===== src/rtl/ISO14443A_pkg.sv =====
// ISO14443A shared types for the PICC receive path.
// Holds the PCD bit-sequence encoding and frame-size limits.
package ISO14443A_pkg;

   typedef enum logic [1:0] {
      PCDBitSequence_ERROR = 2'd0,
      PCDBitSequence_X     = 2'd1,
      PCDBitSequence_Y     = 2'd2,
      PCDBitSequence_Z     = 2'd3
   } PCDBitSequence;

   localparam int MAX_FRAME_BITS = 2304;

endpackage


===== src/rtl/frame_parity_check.sv =====
// Odd-parity tracker over 9-bit groups (8 data + 1 parity).
// Built only when PCD_FRAME_PARITY_CHECK_EN is defined.
`ifdef PCD_FRAME_PARITY_CHECK_EN
module frame_parity_check (
   input  logic clk,
   input  logic rst_n,
   input  logic clear,
   input  logic emit,
   input  logic data,
   output logic parity_bit,
   output logic parity_error
);

   logic [3:0] idx;
   logic       acc;

   // Group index and running XOR; outputs align with the emitted bit.
   always_ff @(posedge clk) begin
      if (!rst_n) begin
         idx          <= 4'd0;
         acc          <= 1'b0;
         parity_bit   <= 1'b0;
         parity_error <= 1'b0;
      end else begin
         parity_bit   <= 1'b0;
         parity_error <= 1'b0;
         if (clear) begin
            idx <= 4'd0;
            acc <= 1'b0;
         end else if (emit) begin
            if (idx == 4'd8) begin
               parity_bit   <= 1'b1;
               parity_error <= ~(acc ^ data);
               idx          <= 4'd0;
               acc          <= 1'b0;
            end else begin
               idx <= idx + 4'd1;
               acc <= acc ^ data;
            end
         end
      end
   end

endmodule
`endif


===== src/rtl/pcd_frame_sequencer.sv =====
// Turns PCD bit sequences into SOC / data / EOC / error events.
// Optional parity checking: define PCD_FRAME_PARITY_CHECK_EN.
module pcd_frame_sequencer
   import ISO14443A_pkg::*;
#(
   parameter int BITS_W = 12
) (
   input  logic              clk,
   input  logic              rst_n,
   input  PCDBitSequence     in_seq,
   input  logic              in_seq_valid,
   output logic              out_soc,
   output logic              out_eoc,
   output logic              out_data,
   output logic              out_data_valid,
   output logic              out_error,
   output logic              out_active,
   output logic [BITS_W-1:0] out_bit_count,
   output logic              out_parity_bit,
   output logic              out_parity_error
);

   localparam logic [1:0] ST_IDLE = 2'd0;
   localparam logic [1:0] ST_DATA = 2'd1;
   localparam logic [1:0] ST_ERR  = 2'd2;

   logic [1:0]        state, state_n;
   logic              pending, pending_n;
   logic              pend_val, pend_val_n;
   logic              prev_zero, prev_zero_n;
   logic              y_seen, y_seen_n;
   logic [BITS_W-1:0] count_n;
   logic              soc_n, eoc_n, dv_n, data_n, err_n;
   logic              emit, fault;

   // Next-state decode; a held bit is released by the following symbol.
   always_comb begin
      state_n     = state;
      pending_n   = pending;
      pend_val_n  = pend_val;
      prev_zero_n = prev_zero;
      y_seen_n    = y_seen;
      count_n     = out_bit_count;
      soc_n       = 1'b0;
      eoc_n       = 1'b0;
      dv_n        = 1'b0;
      data_n      = 1'b0;
      err_n       = 1'b0;
      emit        = 1'b0;
      fault       = 1'b0;
      if (in_seq_valid) begin
         unique case (state)
            ST_IDLE: begin
               if (in_seq == PCDBitSequence_Z) begin
                  soc_n       = 1'b1;
                  state_n     = ST_DATA;
                  prev_zero_n = 1'b1;
                  pending_n   = 1'b0;
                  count_n     = '0;
               end
            end
            ST_DATA: begin
               unique case (in_seq)
                  PCDBitSequence_X: begin
                     emit        = 1'b1;
                     pending_n   = 1'b1;
                     pend_val_n  = 1'b1;
                     prev_zero_n = 1'b0;
                  end
                  PCDBitSequence_Z: begin
                     if (prev_zero) begin
                        emit       = 1'b1;
                        pending_n  = 1'b1;
                        pend_val_n = 1'b0;
                     end else begin
                        fault = 1'b1;
                     end
                  end
                  PCDBitSequence_Y: begin
                     if (!prev_zero) begin
                        emit        = 1'b1;
                        pending_n   = 1'b1;
                        pend_val_n  = 1'b0;
                        prev_zero_n = 1'b1;
                     end else if (pending) begin
                        eoc_n     = 1'b1;
                        state_n   = ST_IDLE;
                        pending_n = 1'b0;
                     end else begin
                        fault = 1'b1;
                     end
                  end
                  default: fault = 1'b1;
               endcase
            end
            ST_ERR: begin
               if (in_seq == PCDBitSequence_Y) begin
                  if (y_seen) begin
                     state_n  = ST_IDLE;
                     y_seen_n = 1'b0;
                  end else begin
                     y_seen_n = 1'b1;
                  end
               end else begin
                  y_seen_n = 1'b0;
               end
            end
            default: state_n = ST_IDLE;
         endcase
      end
      if (emit && pending) begin
         if (&out_bit_count) begin
            fault = 1'b1;
         end else begin
            dv_n    = 1'b1;
            data_n  = pend_val;
            count_n = out_bit_count + 1'b1;
         end
      end
      if (fault) begin
         err_n     = 1'b1;
         state_n   = ST_ERR;
         pending_n = 1'b0;
         y_seen_n  = 1'b0;
      end
   end

   // State, flags and registered outputs.
   always_ff @(posedge clk) begin
      if (!rst_n) begin
         state          <= ST_IDLE;
         pending        <= 1'b0;
         pend_val       <= 1'b0;
         prev_zero      <= 1'b0;
         y_seen         <= 1'b0;
         out_soc        <= 1'b0;
         out_eoc        <= 1'b0;
         out_data       <= 1'b0;
         out_data_valid <= 1'b0;
         out_error      <= 1'b0;
         out_active     <= 1'b0;
         out_bit_count  <= '0;
      end else begin
         state          <= state_n;
         pending        <= pending_n;
         pend_val       <= pend_val_n;
         prev_zero      <= prev_zero_n;
         y_seen         <= y_seen_n;
         out_soc        <= soc_n;
         out_eoc        <= eoc_n;
         out_data       <= data_n;
         out_data_valid <= dv_n;
         out_error      <= err_n;
         out_active     <= (state_n == ST_DATA);
         out_bit_count  <= count_n;
      end
   end

`ifdef PCD_FRAME_PARITY_CHECK_EN
   frame_parity_check u_parity (
      .clk          (clk),
      .rst_n        (rst_n),
      .clear        (soc_n),
      .emit         (dv_n),
      .data         (data_n),
      .parity_bit   (out_parity_bit),
      .parity_error (out_parity_error)
   );
`else
   assign out_parity_bit   = 1'b0;
   assign out_parity_error = 1'b0;
`endif

endmodule

===== config.mk =====
export PLATFORM = asap7
export DESIGN_NAME = pcd_frame_sequencer
export DESIGN_NICKNAME = d
export VERILOG_FILES = /design/src/rtl/ISO14443A_pkg.sv /design/src/rtl/frame_parity_check.sv /design/src/rtl/pcd_frame_sequencer.sv
export SDC_FILE = /design/constraint.sdc
export NUM_CORES = 1
export LEC_CHECK = 0
export BUFFER_PORTS_ARGS = -buffer_cell BUFx3_ASAP7_75t_R
export CORE_MARGIN = 1
export CORE_UTILIZATION = 50
export CORNER = TC
export CTS_CLUSTER_SIZE = 14
export DETAILED_ROUTE_END_ITERATION = 10
export PLACE_DENSITY = 0.84
export SYNTH_ARGS = -nofsm -noshare
export SYNTH_HDL_FRONTEND = slang
export SYNTH_SLANG_ARGS = --single-unit

===== constraint.sdc =====
# times in ps, capacitances in fF
create_clock -name clk -period 540 [get_ports clk]
set_input_delay 108 -clock clk [delete_from_list [all_inputs] [get_ports clk]]
set_output_delay 108 -clock clk [all_outputs]
set_load 0.5 [all_outputs]

# After elaboration in Yosys (flattened, before gate mapping)
# Cells that the tools add are included.
[op_classes]
bitwise_logic = 2
n_eq_ne = 12
n_mux = 42
reduce_logical = 14
add_sub_neg = 1
[op_table]
columns = ["op", "n"]
rows = [
  ["12-bit two-way mux", 5],
  ["1-bit two-way mux", 21],
  ["2-bit two-way mux", 8],
  ["5-bit AND reduction", 3],
  ["12-bit by 1-bit adder with 12-bit output, second input constant", 1],
  ["1-bit one-hot mux with 3 select lines", 4],
  ["12-bit AND reduction", 1],
  ["2-bit by 1-bit == test with 1-bit output, second input constant", 3],
  ["2-bit == test, second input constant", 3],
  ["2-bit inequality test, second input constant", 3],
  ["1-bit one-hot mux with 2 select lines", 3],
  ["2-bit one-hot mux with 3 select lines", 1],
  ["4-bit by 3-bit inequality test with 1-bit output, second input constant", 1],
  ["2-bit AND reduction", 2],
  ["4-bit AND reduction", 1],
  ["3-bit by 2-bit inequality test with 1-bit output, second input constant", 1],
  ["3-bit inequality test, second input constant", 1],
  ["3-bit AND reduction", 1],
  ["3-bit nonzero test", 1],
  ["3-bit OR reduction", 1],
  ["2-bit logical NOT", 1],
  ["1-bit inverter", 2],
  ["2-bit nonzero test", 1],
  ["2-bit OR reduction", 1],
  ["1-bit logical AND", 1],
]
[totals]
out_inout_bits = 20
register_bits = 24

# Longest topological paths before layout
# Gate-level depths: netlist of the first run.
[depth]
depth_word = 9
mapped_depth = 6
depth_no_buf = 5

# Least setup slack after synthesis of the first run
# Ideal clock, no wire load.
[synth_path]
path_kind = "input-to-reg"
start = "in in_seq_valid"
end = "reg out_active"
arrival_time_ps = 295.2
n_path_buf = 2
slack_ps = 238.0
path_stages = 6
required_ps = 533.2
path_cell_list = "BUFx2 AND4x2 AND3x1 BUFx6f AOI211x1 OA211x2"
[synth_via]
elab_chain_cells = 5
[synth_lines]
columns = ["element", "line_no", "source"]
rows = [
  ["from (decl)", "pcd_frame_sequencer.sv:11", "input logic in_seq_valid,"],
  ["1-bit two-way mux", "pcd_frame_sequencer.sv:51", "if (in_seq_valid) begin"],
  ["1-bit two-way mux / 1-bit logical AND (equally long branches)", "pcd_frame_sequencer.sv:112, pcd_frame_sequencer.sv:111", ""],
  ["1-bit two-way mux", "pcd_frame_sequencer.sv:111", "if (emit && pending) begin"],
  ["2-bit two-way mux (*)", "pcd_frame_sequencer.sv:120", "if (fault) begin"],
  ["2-bit by 1-bit == test with 1-bit output (*)", "pcd_frame_sequencer.sv:154", "out_active <= (state_n == ST_DATA);"],
  ["to (signal assigned)", "pcd_frame_sequencer.sv:154", ""],
  ["to (decl)", "pcd_frame_sequencer.sv:17", "output logic out_active,"],
]
# Mark *: on every way between the ends. The rest lies on a longest branch, timed or not.
# A chain may end at the register's enable or synchronous reset.

# Worst setup path in the final report of the first run
[layout_path]
start = "reg state[0]"
end = "reg out_active"
[layout_via]
elab_chain_cells = 7
[layout_lines]
columns = ["element", "line_no", "source"]
rows = [
  ["from (decl)", "pcd_frame_sequencer.sv:27", "logic [1:0] state, state_n;"],
  ["from (signal assigned)", "pcd_frame_sequencer.sv:144", "state <= state_n;"],
  ["2-bit two-way mux / 2-bit by 1-bit == test with 1-bit output (equally long branches)", "pcd_frame_sequencer.sv:85, pcd_frame_sequencer.sv:52", ""],
  ["2-bit two-way mux / 1-bit two-way mux (equally long branches)", "pcd_frame_sequencer.sv:80, pcd_frame_sequencer.sv:52", ""],
  ["2-bit two-way mux / 1-bit two-way mux (equally long branches)", "pcd_frame_sequencer.sv:63, pcd_frame_sequencer.sv:51", ""],
  ["2-bit one-hot mux with 3 select lines, or another cell as far along", "pcd_frame_sequencer.sv:52", "unique case (state)"],
  ["2-bit two-way mux / 1-bit two-way mux (equally long branches)", "pcd_frame_sequencer.sv:51, pcd_frame_sequencer.sv:111", ""],
  ["2-bit two-way mux (*)", "pcd_frame_sequencer.sv:120", ""],
  ["2-bit by 1-bit == test with 1-bit output (*)", "pcd_frame_sequencer.sv:154", ""],
]
# Marked as above.

==> results of run 1 <==
## routing by layer
metal,global-route usage [%],routed length [µm],up-vias,part of all wire (%)
M1,-,-,624,-
M2,15.0,137,783,37
M3,13.6,177,107,48
M4,2.18,38,17,10
M5,2.29,12,0,3.3
M6,0,0,0,0
M7,0,0,-,0
## area by class of cell
class | count | area [µm²]
Multi-Input combinational cell | 112 | 11.3
Sequential cell | 24 | 7.00
Clock buffer | 4 | 0.335
Tap cell | 46 | 1.34
Inverter | 28 | 1.22
Fill cell | 216 | 16.0
Tie cell | 2 | 0.0875
Timing Repair Buffer | 22 | 1.92
## where the power goes
part | leakage (nW) | internal [mW] | total, mW | switching [mW]
sequential | 5.27 | 0.0534 | 0.0550 | 0.00157
clock | 0.341 | 0.00913 | 0.0255 | 0.0163
combinational | 17.2 | 0.00535 | 0.0119 | 0.00648
## stage by stage
step | hold slack, ps | std cells | worst slack [ps] | power (mW) | utilization [%]
after floorplan | 63.0 | 175 | 238 | 0.0676 | -
after global placement | 64.8 | 234 | 218 | 0.0691 | 58.4
final | 62.6 | 238 | 218 | 0.0923 | 59.2
after detailed placement | 65.4 | 234 | 213 | 0.0692 | 58.4
after global routing | 66.3 | 238 | 208 | 0.0945 | 59.2
after CTS | 63.7 | 238 | 221 | 0.0926 | 59.2
## final timing paths
| kind | start | end | cells past startpoint |
|---|---|---|---|
| max | state[0] | out_active | 5 |
| max reg2reg | state[0] | out_active | 5 |
| min reg2reg | pend_val | out_data | 2 |
| min | pend_val | out_data | 2 |
## state kept, by name (all words and copies together), names as in the netlist
| name | cells |
|---|---|
| prev_zero | 1 |
| out_error | 1 |
| out_soc | 1 |
| y_seen | 1 |
| out_data | 1 |
| state | 2 |
| pending | 1 |
| out_bit_count | 12 |
| out_data_valid | 1 |
| out_active | 1 |
| pend_val | 1 |
| out_eoc | 1 |
## cell families (layout without fill, tap and decap cells)
kind of cell | Yosys count | after routing | share of synthesized area [%]
DFF | 24 | 24 | 34.4
xor gates and xnor gates | 5 | 5 | 3.95
and+or+nand+nor | 62 | 62 | 28.3
buffers and inverters | 37 | 54 | 9.61
AOI/OAI and AO/OA | 45 | 45 | 23.5
other | 1 | 2 | 0.215
## worst max-delay path, stage by stage (launching register included)
cell	delay, ps
DFFHQNx1	99
INVx1	38
AND4x2	54
AND3x1	52
AOI211x1	29
OA211x2	48
## placed cells by master (no fill, tap or decap)
cell / instances
AO22x1: 1
OR3x1: 10
OAI21x1: 2
OR4x1: 2
NOR3x1: 1
NAND2x1: 5
INVx1: 28
NOR2x2: 1
OA21x2: 14
BUFx3: 22
TIELOx1: 2
OR5x1: 1
BUFx4f: 1
AOI21x1: 5
OA211x2: 5
AND4x1: 3
NOR2x1: 10
AND5x1: 2
OAI22x1: 1
AND3x1: 15
DFFHQNx1: 24
OR2x2: 1
XNOR2x2: 5
AND2x2: 9
AO32x1: 3
AOI211x1: 1
BUFx2: 3
OR3x2: 1
AND4x2: 1
AO21x1: 13
==> results.md, run 1 <==
* Yosys cell types at 29
* Area after DPL at between 20 and 25 µm²
* #FFs+latches synth at 24
* CTS tree: built
* TritonCTS Buffers at 3
* GRT Util Overall at under 10%
* Fin. Hold Viols at 0
* Tcrit/Tclk final at roughly three fifths
* Leading area contributor after synthesis: DFFHQNx1
* Gates resized, CTS repair at 0
* Pre-antenna DRT Iters at 2
* Clock sink count at 24
* Nets at ~200
* Worst hold path class: reg2reg
* Share of cells above drive strength 1 at ~33%
* Post-route minimum period at approximately 320 ps
* Commonest cells post-synth: INVx1 (28), DFFHQNx1 (24), AND3x1 (15)
* Max-cap viol count at 0
* Placer's final routability congestion estimate at around 0.49
* P per Cell Area at slightly below 4000 nW/µm²
* Synth area leaders: DFFHQNx1 (34%), OA21x2 (7.0%), AND3x1 (6.5%)
* Synth Warn # at 1
* Root Driver: BUFx2
* Initial core utilization at between 50% and 60%
* I/O pin count at 25
* Fin area at approximately 23 µm²
* Ant diodes at 0
* Status: completed
* First-iteration detailed-routing DRC count at 51
* Leak pwr at around 23 nW
* H-tree depth at 1
* Routed wire per std cell at between 1.5 and 2 µm
* RSZ-0062 raised after global routing: no
* Die width at 8.38 µm
* Worst-path fanout max at 11
* Critical path class: reg2reg
* Port buffer count at 22
* Layout area overhead at 14.3%
* Postcts setup bufs at 0
* Post-synthesis cell count at approximately 170
* Fmax achieved at approximately 3100 MHz
* Most common cell in the netlist: INVx1
* Pin count of the biggest net entering global routing at 20
* Grt ovf at 0
* Die Area at 70.1 µm²
* Clock edge transition at the registers on the reported setup and hold paths at 41 ps
* Worst Tran Pin Value at around 110 ps
* Max-slew headroom at between 60% and 70%
* Ys async rst share at 0%
* CTS Hold Bufs at 0
* Startpoint types: flop
* Vias in the first global route at roughly 1400
* First-pass GRT wire length at 603 µm
* Crit path capture type: flop
* Main flop type after synthesis: DFFHQNx1
* # DRC at 0
* Worst Path Arrival at about 370 ps
* Clock skew at approximately 4 ps
* DR vias at ~1500
* Die Y at approximately 8.4 µm
* Clock Latency Late Sink at about 50 ps
* Site row count at 23
* R2R Setup Slk at roughly 220 ps
* DP HPWL at approximately 290 µm
* Yosys top cell area share at about a third
* Setup TNS at 0 ps
* Via/cell ratio at 6.43
* Req. time, crit path at just under 600 ps
* Post-route ant nets at 0
* Worst vdd ir at between 1000 and 1500 µV
* Sequential share of the synthesized area at 34.4%
* WL final at between 300 and 400 µm
* Syn_area_per_cell at roughly 0.12 µm²
* Endpoints failing setup at 0
* Max-slew violations at 0
* Post-Syn Area at just over 20 µm²
* Max clock buf depth at 2
* Total core area at a little under 40 µm²
No activity file was read; power rests on OpenSTA's default activity.
==> inputs of run 2 (changes only) <==
==> constraint.sdc (replaced) <==
# times in ps, capacitances in fF
create_clock -name clk -period 315 [get_ports clk]
set_input_delay 63 -clock clk [delete_from_list [all_inputs] [get_ports clk]]
set_output_delay 63 -clock clk [all_outputs]
set_load 0.5 [all_outputs]
==> run 2 against run 1 <==
Die area unchanged. Core utilization rose by 0.33 points. Maximum frequency up 10%. Count of clock-buffer cells in the layout decreased by 1. Total power rose by 68%. Critical path depth is the same. Critical endpoint unchanged.
==> results.md, run 2 (synthesized netlist as in run 1, its figures left out) <==
* Nets at 200
* First-pass GRT wire length at ~630 µm
* I/O pin count at 25
* Crit path capture type: flop
* Place WS at a little under 30 ps
* # DRC at 0
* Crit path max-delay cell type: DFFHQNx1
* Worst Tran Pin Value at 77.0 ps
* CP startpoint: out_bit_count[1]
* Status: completed
* Site row count at 23
* P per Cell Area at about 6700 nW/µm²
* Final Worst Setup Slack at about 24 ps
* Post-route ant nets at 0
* Ant diodes at 0
* Number of flip-flops in the largest register at 12
* Total core area at between 30 and 40 µm²
* Hold Crit Start: rst_n
* Max-slew violations at 0
* Fmax achieved at 3430 MHz
* Crit-path cells: OR5x1, NOR3x1, AND3x1, AOI211x1, OA211x2
* Pre-antenna DRT Iters at 2
* Layout area overhead at 15.0%
* Req. time, crit path at 367 ps
* H-tree depth at 1
* Most common cell after layout, fill and taps aside: INVx1
* Worst vdd ir at 2220 µV
* CTS tree: built
* Grt ovf at 0
* Critical path class: reg2reg
* Worst Path Arrival at about 340 ps
* Tcrit/Tclk final at 92.5%
* GRT Util Overall at under 10%
* CTS Hold Bufs at 0
* Vias in the first global route at 1448
* Initial core utilization at approximately half
* First-iteration detailed-routing DRC count at 46
* Root Driver: BUFx2
* Max-slew headroom at 75.9%
* Clock Latency Late Sink at around 50 ps
* Endpoints failing setup at 0
* Post-route minimum period at 291 ps
* Gates resized, CTS repair at 0
* Post-layout util at roughly three fifths
* Postcts setup bufs at 0
* Startpoint types: flop
* Pin count of the biggest net entering global routing at 20
* Die width at 8.38 µm
* Most flops, register: out_bit_count
* Leak pwr at about 23 nW
* Die Area at about 70 µm²
* Worst hold path class: in2reg
* Critical path's largest stage delay at slightly above 70 ps
* DR vias at roughly 1600
* Most frequent cells in the layout: INVx1 (28), BUFx3 (24), DFFHQNx1 (24)
* Fin. Hold Viols at 0
* Via/cell ratio at 6.46
* Max clock buf depth at 2
* Worst-path fanout max at 8
* Max-cap viol count at 0
* Share of cells above drive strength 1 at approximately a third
* Routed wire per std cell at between 1.5 and 2 µm
* Placer's final routability congestion estimate at ~0.5
* RSZ-0062 raised after global routing: no
* Clock skew at between 4 and 5 ps
* DP HPWL at just under 300 µm
* Clock edge transition at the registers on the reported setup and hold paths at around 43 ps
* TritonCTS Buffers at 3
* CP top delay family: simple AND/OR/NAND/NOR gates
* Buf+Inv Stages, Crit Path at 0
* Die Y at 8.38 µm
* Top flop regs: out_bit_count: 12 flops, state: 2 flops
* WL final at about 380 µm
* Port buffer count at 22
* Setup TNS at 0 ps
* Clock sink count at 24
* Reg2Reg Launch Point: out_bit_count[1]
-- run 2: cell types whose count changed in the layout (fill, tap and decap cells not counted) --
cell / change
BUFx4f: -1
INVx3: +1
BUFx3: +2
-- run 2: worst register-to-register path: stages (launching register included) --
cell and delay, ps:
DFFHQNx1 71, OR5x1 66, NOR3x1 24, AND3x1 53
AOI211x1 31, OA211x2 48
-- run 2: layout make-up --
| class | count | area [µm²] |
|---|---|---|
| Clock buffer | 3 | 0.219 |
| Tie cell | 2 | 0.0875 |
| Tap cell | 46 | 1.34 |
| Inverter | 28 | 1.22 |
| Timing Repair Buffer | 24 | 2.10 |
| Fill cell | 217 | 15.9 |
| Multi-Input combinational cell | 112 | 11.3 |
| Clock inverter | 1 | 0.0729 |
| Sequential cell | 24 | 7.00 |
-- run 2: layer usage --
metal	wire length, µm	track usage (%)
M2	140	15.3
M3	180	14.4
M4	43	2.24
M5	14	3.05
M6	0	0
M7	0	0
-- run 2: path summary, 6_finish.rpt --
path	to	cells past startpoint	slack, ps
hold / removal	out_soc	2	39
hold reg to reg	out_data	2	63
setup / recovery	out_active	5	24
setup reg to reg	out_active	5	24
-- run 2: metrics by stage --
step / hold slack [ps] / instance area (µm²) / power (mW) / std cells
after detailed placement: 65.5 / 23.1 / 0.119 / 236
after floorplan: 63.0 / 20.4 / 0.116 / 175
final: 39.0 / 23.4 / 0.155 / 240
after global placement: 64.8 / 23.1 / 0.119 / 236
after global routing: 38.1 / 23.4 / 0.160 / 240
after CTS: 39.2 / 23.4 / 0.156 / 240
-- run 2: power by group --
group / internal [mW] / switching (mW)
combinational: 0.00959 / 0.0127
sequential: 0.0916 / 0.00141
clock: 0.0113 / 0.0289
==> inputs of run 3 (changes only) <==
--- a/config.mk
+++ b/config.mk
@@ -5,7 +5,9 @@
 export SDC_FILE = /design/constraint.sdc
 export NUM_CORES = 1
 export LEC_CHECK = 0
+export ABC_AREA = 1
 export BUFFER_PORTS_ARGS = -buffer_cell BUFx3_ASAP7_75t_R
+export CORE_ASPECT_RATIO = 0.5
 export CORE_MARGIN = 1
 export CORE_UTILIZATION = 50
 export CORNER = TC
==> constraint.sdc (replaced) <==
# times in ps, capacitances in fF
create_clock -name clk -period 350 [get_ports clk]
set_input_delay 70 -clock clk [delete_from_list [all_inputs] [get_ports clk]]
set_output_delay 70 -clock clk [all_outputs]
set_load 0.5 [all_outputs]
==> run 3 against run 2 <==
Via count up 1.2%. First-iteration DRC count down 22%. Count of clock-buffer cells in the layout unchanged. Global-route usage down 0.62 points. Total power down 13%. Cell count up 2.5%. Critical path depth up 3. Largest power group unchanged. Highest routed layer unchanged.
==> results.md, run 3 <==
* Top flop regs: out_bit_count: 12 flops, state: 2 flops
* Status: completed
* Grt ovf at 0
* # DRC at 0
* Most frequent cells in the layout: INVx1 (29), NOR2x1 (24), DFFHQNx1 (24)
* Routed wire per std cell at between 1.5 and 2 µm
* #FFs+latches synth at 24
* Complex-gate fraction of the synthesized area at a little under a quarter
* Vias in the first global route at between 1500 and 2000
* Post-Syn Area at 22.0 µm²
* Place WS at between 60 and 70 ps
* Fin area at approximately 25 µm²
* Worst vdd ir at approximately 1400 µV
* Crit path to: pending
* Leak pwr at between 20 and 25 nW
* Layout area overhead at 12.5%
* Ys async rst share at 0%
* R2R Setup Slk at about 63 ps
* Largest family of logic cells by synthesized area: simple AND/OR/NAND/NOR gates
* Tcrit/Tclk final at 82.0%
* Fmax achieved at ~3500 MHz
* Reg2reg end: pending
* Adder-Cell Fraction of Synth Area at 0%
* Storage cell area at ~7.0 µm²
* Post-synthesis cell count at 190
* Die Area at around 76 µm²
* H-tree depth at 1
* Critical path's largest stage delay at 81 ps
* Area after DPL at 24.5 µm²
* Via/cell ratio at around 6.4
* Max-cap viol count at 0
* Sequential share of the synthesized area at a little under a third
* WL final at around 380 µm
* Die Y at 6.70 µm
* Clock skew at around 6 ps
* Simple-Gate Fraction of Synth Area at 33.5%
* FILL cells at 240
* Yosys top cell area share at approximately a third
* Endpoints failing setup at 0
* Top cell by count, worst path: NOR2x2
* GRT Util Overall at 6.54%
* CP startpoint: out_bit_count[0]
* Gates resized, CTS repair at 0
* Leading area contributor after synthesis: DFFHQNx1
* Post-route minimum period at ~290 ps
* I/O pin count at 25
* Worst-path fanout max at 7
* Port buffer count at 22
* Clock edge transition at the registers on the reported setup and hold paths at 46 ps
* CP top delay family: simple AND/OR/NAND/NOR gates
* Startpoint types: flop
* Req. time, crit path at between 300 and 400 ps
* Worst hold path class: in2reg
* Root Driver: BUFx2
* CTS Hold Bufs at 0
* Max clock buf depth at 2
* Most common cell in the netlist: INVx1
* Crit-path cells: NOR2x2, NAND2x2, NOR2x2, INVx4, NOR2x2, AOI21x1, NAND2x1, NOR2x1
* Multi-input gate area at 13.0 µm²
* CTS tree: built
* Max-slew violations at 0
* Post-route ant nets at 0
* First-iteration detailed-routing DRC count at 36
* Commonest cells post-synth: INVx1 (29), DFFHQNx1 (24), NOR2x1 (24)
* Total core area at between 40 and 50 µm²
* Clock Latency Late Sink at roughly 52 ps
* Clock sink count at 24
* Site row count at 17
* First-pass GRT wire length at between 600 and 700 µm
* Crit path capture type: flop
* Share of cells above drive strength 1 at roughly 24%
* Most flops, register: out_bit_count
* Reg2Reg Launch Point: out_bit_count[0]
* Buf+Inv Stages, Crit Path at 1
* Post-synthesis xor/xnor area fraction at under 10%
* Crit path max-delay cell type: DFFHQNx1
* Synth area leaders: DFFHQNx1 (32%), AOI21x1 (9.5%), NOR2x1 (9.5%)
* Nets at 218
* Main flop type after synthesis: DFFHQNx1
* R2R depth at 8
* DP HPWL at 298 µm
* Fin. Hold Viols at 0
* Most common cell after layout, fill and taps aside: INVx1
* DR vias at approximately 1600
* RSZ-0062 raised after global routing: no
* Worst Tran Pin Value at 133 ps
* Die width at approximately 11 µm
* Synth Warn # at 1
* Pin count of the biggest net entering global routing at 19
* Pre-antenna DRT Iters at 2
* Number of flip-flops in the largest register at 12
* Setup TNS at 0 ps
* Ant diodes at 0
* Critical path class: reg2reg
* Postcts setup bufs at 0
* Placer's final routability congestion estimate at 0.536
* Max-slew headroom at a little under 60%
* TritonCTS Buffers at 3
* P per Cell Area at 5450 nW/µm²
* Yosys cell types at 24
* Crit path depth at 8
* Final Worst Setup Slack at about 63 ps
* Syn_area_per_cell at approximately 0.12 µm²
* Worst Path Arrival at approximately 330 ps
* Initial core utilization at 51.4%
## run 3: cell types whose count changed in the layout (fill, tap and decap cells not counted), moves of 4 or more
cell,before,now
AND3x1,15,7
AO21x1,13,19
AOI21x1,5,18
NAND2x1,5,19
NAND3x1,0,5
NOR2x1,10,24
OA211x2,5,0
OA21x2,14,3
XNOR2x2,5,1
## run 3: power by group
group	total [mW]	switching, mW	internal (mW)
clock network	0.0372	0.0270	0.0102
logic	0.0151	0.00966	0.00547
registers	0.0828	0.000887	0.0819
## run 3: worst reg2reg max path, stage delays in order, from the launching register on
cell and delay, ps:
DFFHQNx1 81, NOR2x2 31, NAND2x2 27, NOR2x2 26, INVx4 16, NOR2x2 23
AOI21x1 34, NAND2x1 23, NOR2x1 13
## run 3: worst min-delay path by stage
stage	cells past startpoint	startpoint	endpoint
2_1_floorplan	2	pend_val	out_data
3_3_place_gp	2	pend_val	out_data
3_5_place_dp	2	pend_val	out_data
4_1_cts	2	rst_n	pend_val
5_1_grt	2	rst_n	out_soc
6_report	2	rst_n	out_soc
## run 3: stage by stage
stage	hold WS, ps	total power, mW	cells	util (%)
after floorplan	66.9	0.0987	191	-
after global placement	67.8	0.102	242	57.2
after detailed placement	68.6	0.102	242	57.2
after CTS	40.5	0.136	246	57.8
after global routing	36.2	0.139	246	57.8
final	40.9	0.135	246	57.8
## run 3: cell families after synthesis
| kind of cell | after synthesis |
|---|---|
| other | 1 |
| flip-flops | 24 |
| AO/OA/AOI/OAI | 47 |
| buffers and inverters | 37 |
| XOR/XNOR | 4 |
| AND/OR/NAND/NOR | 77 |
## run 3: final cells by class
class | count | area share (%)
timing repair buffer | 23 | 8.11
sequential | 24 | 28.2
clock inverter | 1 | 0.294
tie | 2 | 0.353
inverter | 31 | 5.70
tap | 34 | 4.00
clock buffer | 3 | 0.882
multi-input combinational | 128 | 52.4
## run 3: routing by layer
metal	part of all wire (%)	wire, µm	GRT usage, %
M4	7.3	28	2.17
M2	38	145	13.5
M6	0	0	0
M7	0	0	0
M3	50	192	14.2
M5	3.7	14	1.84
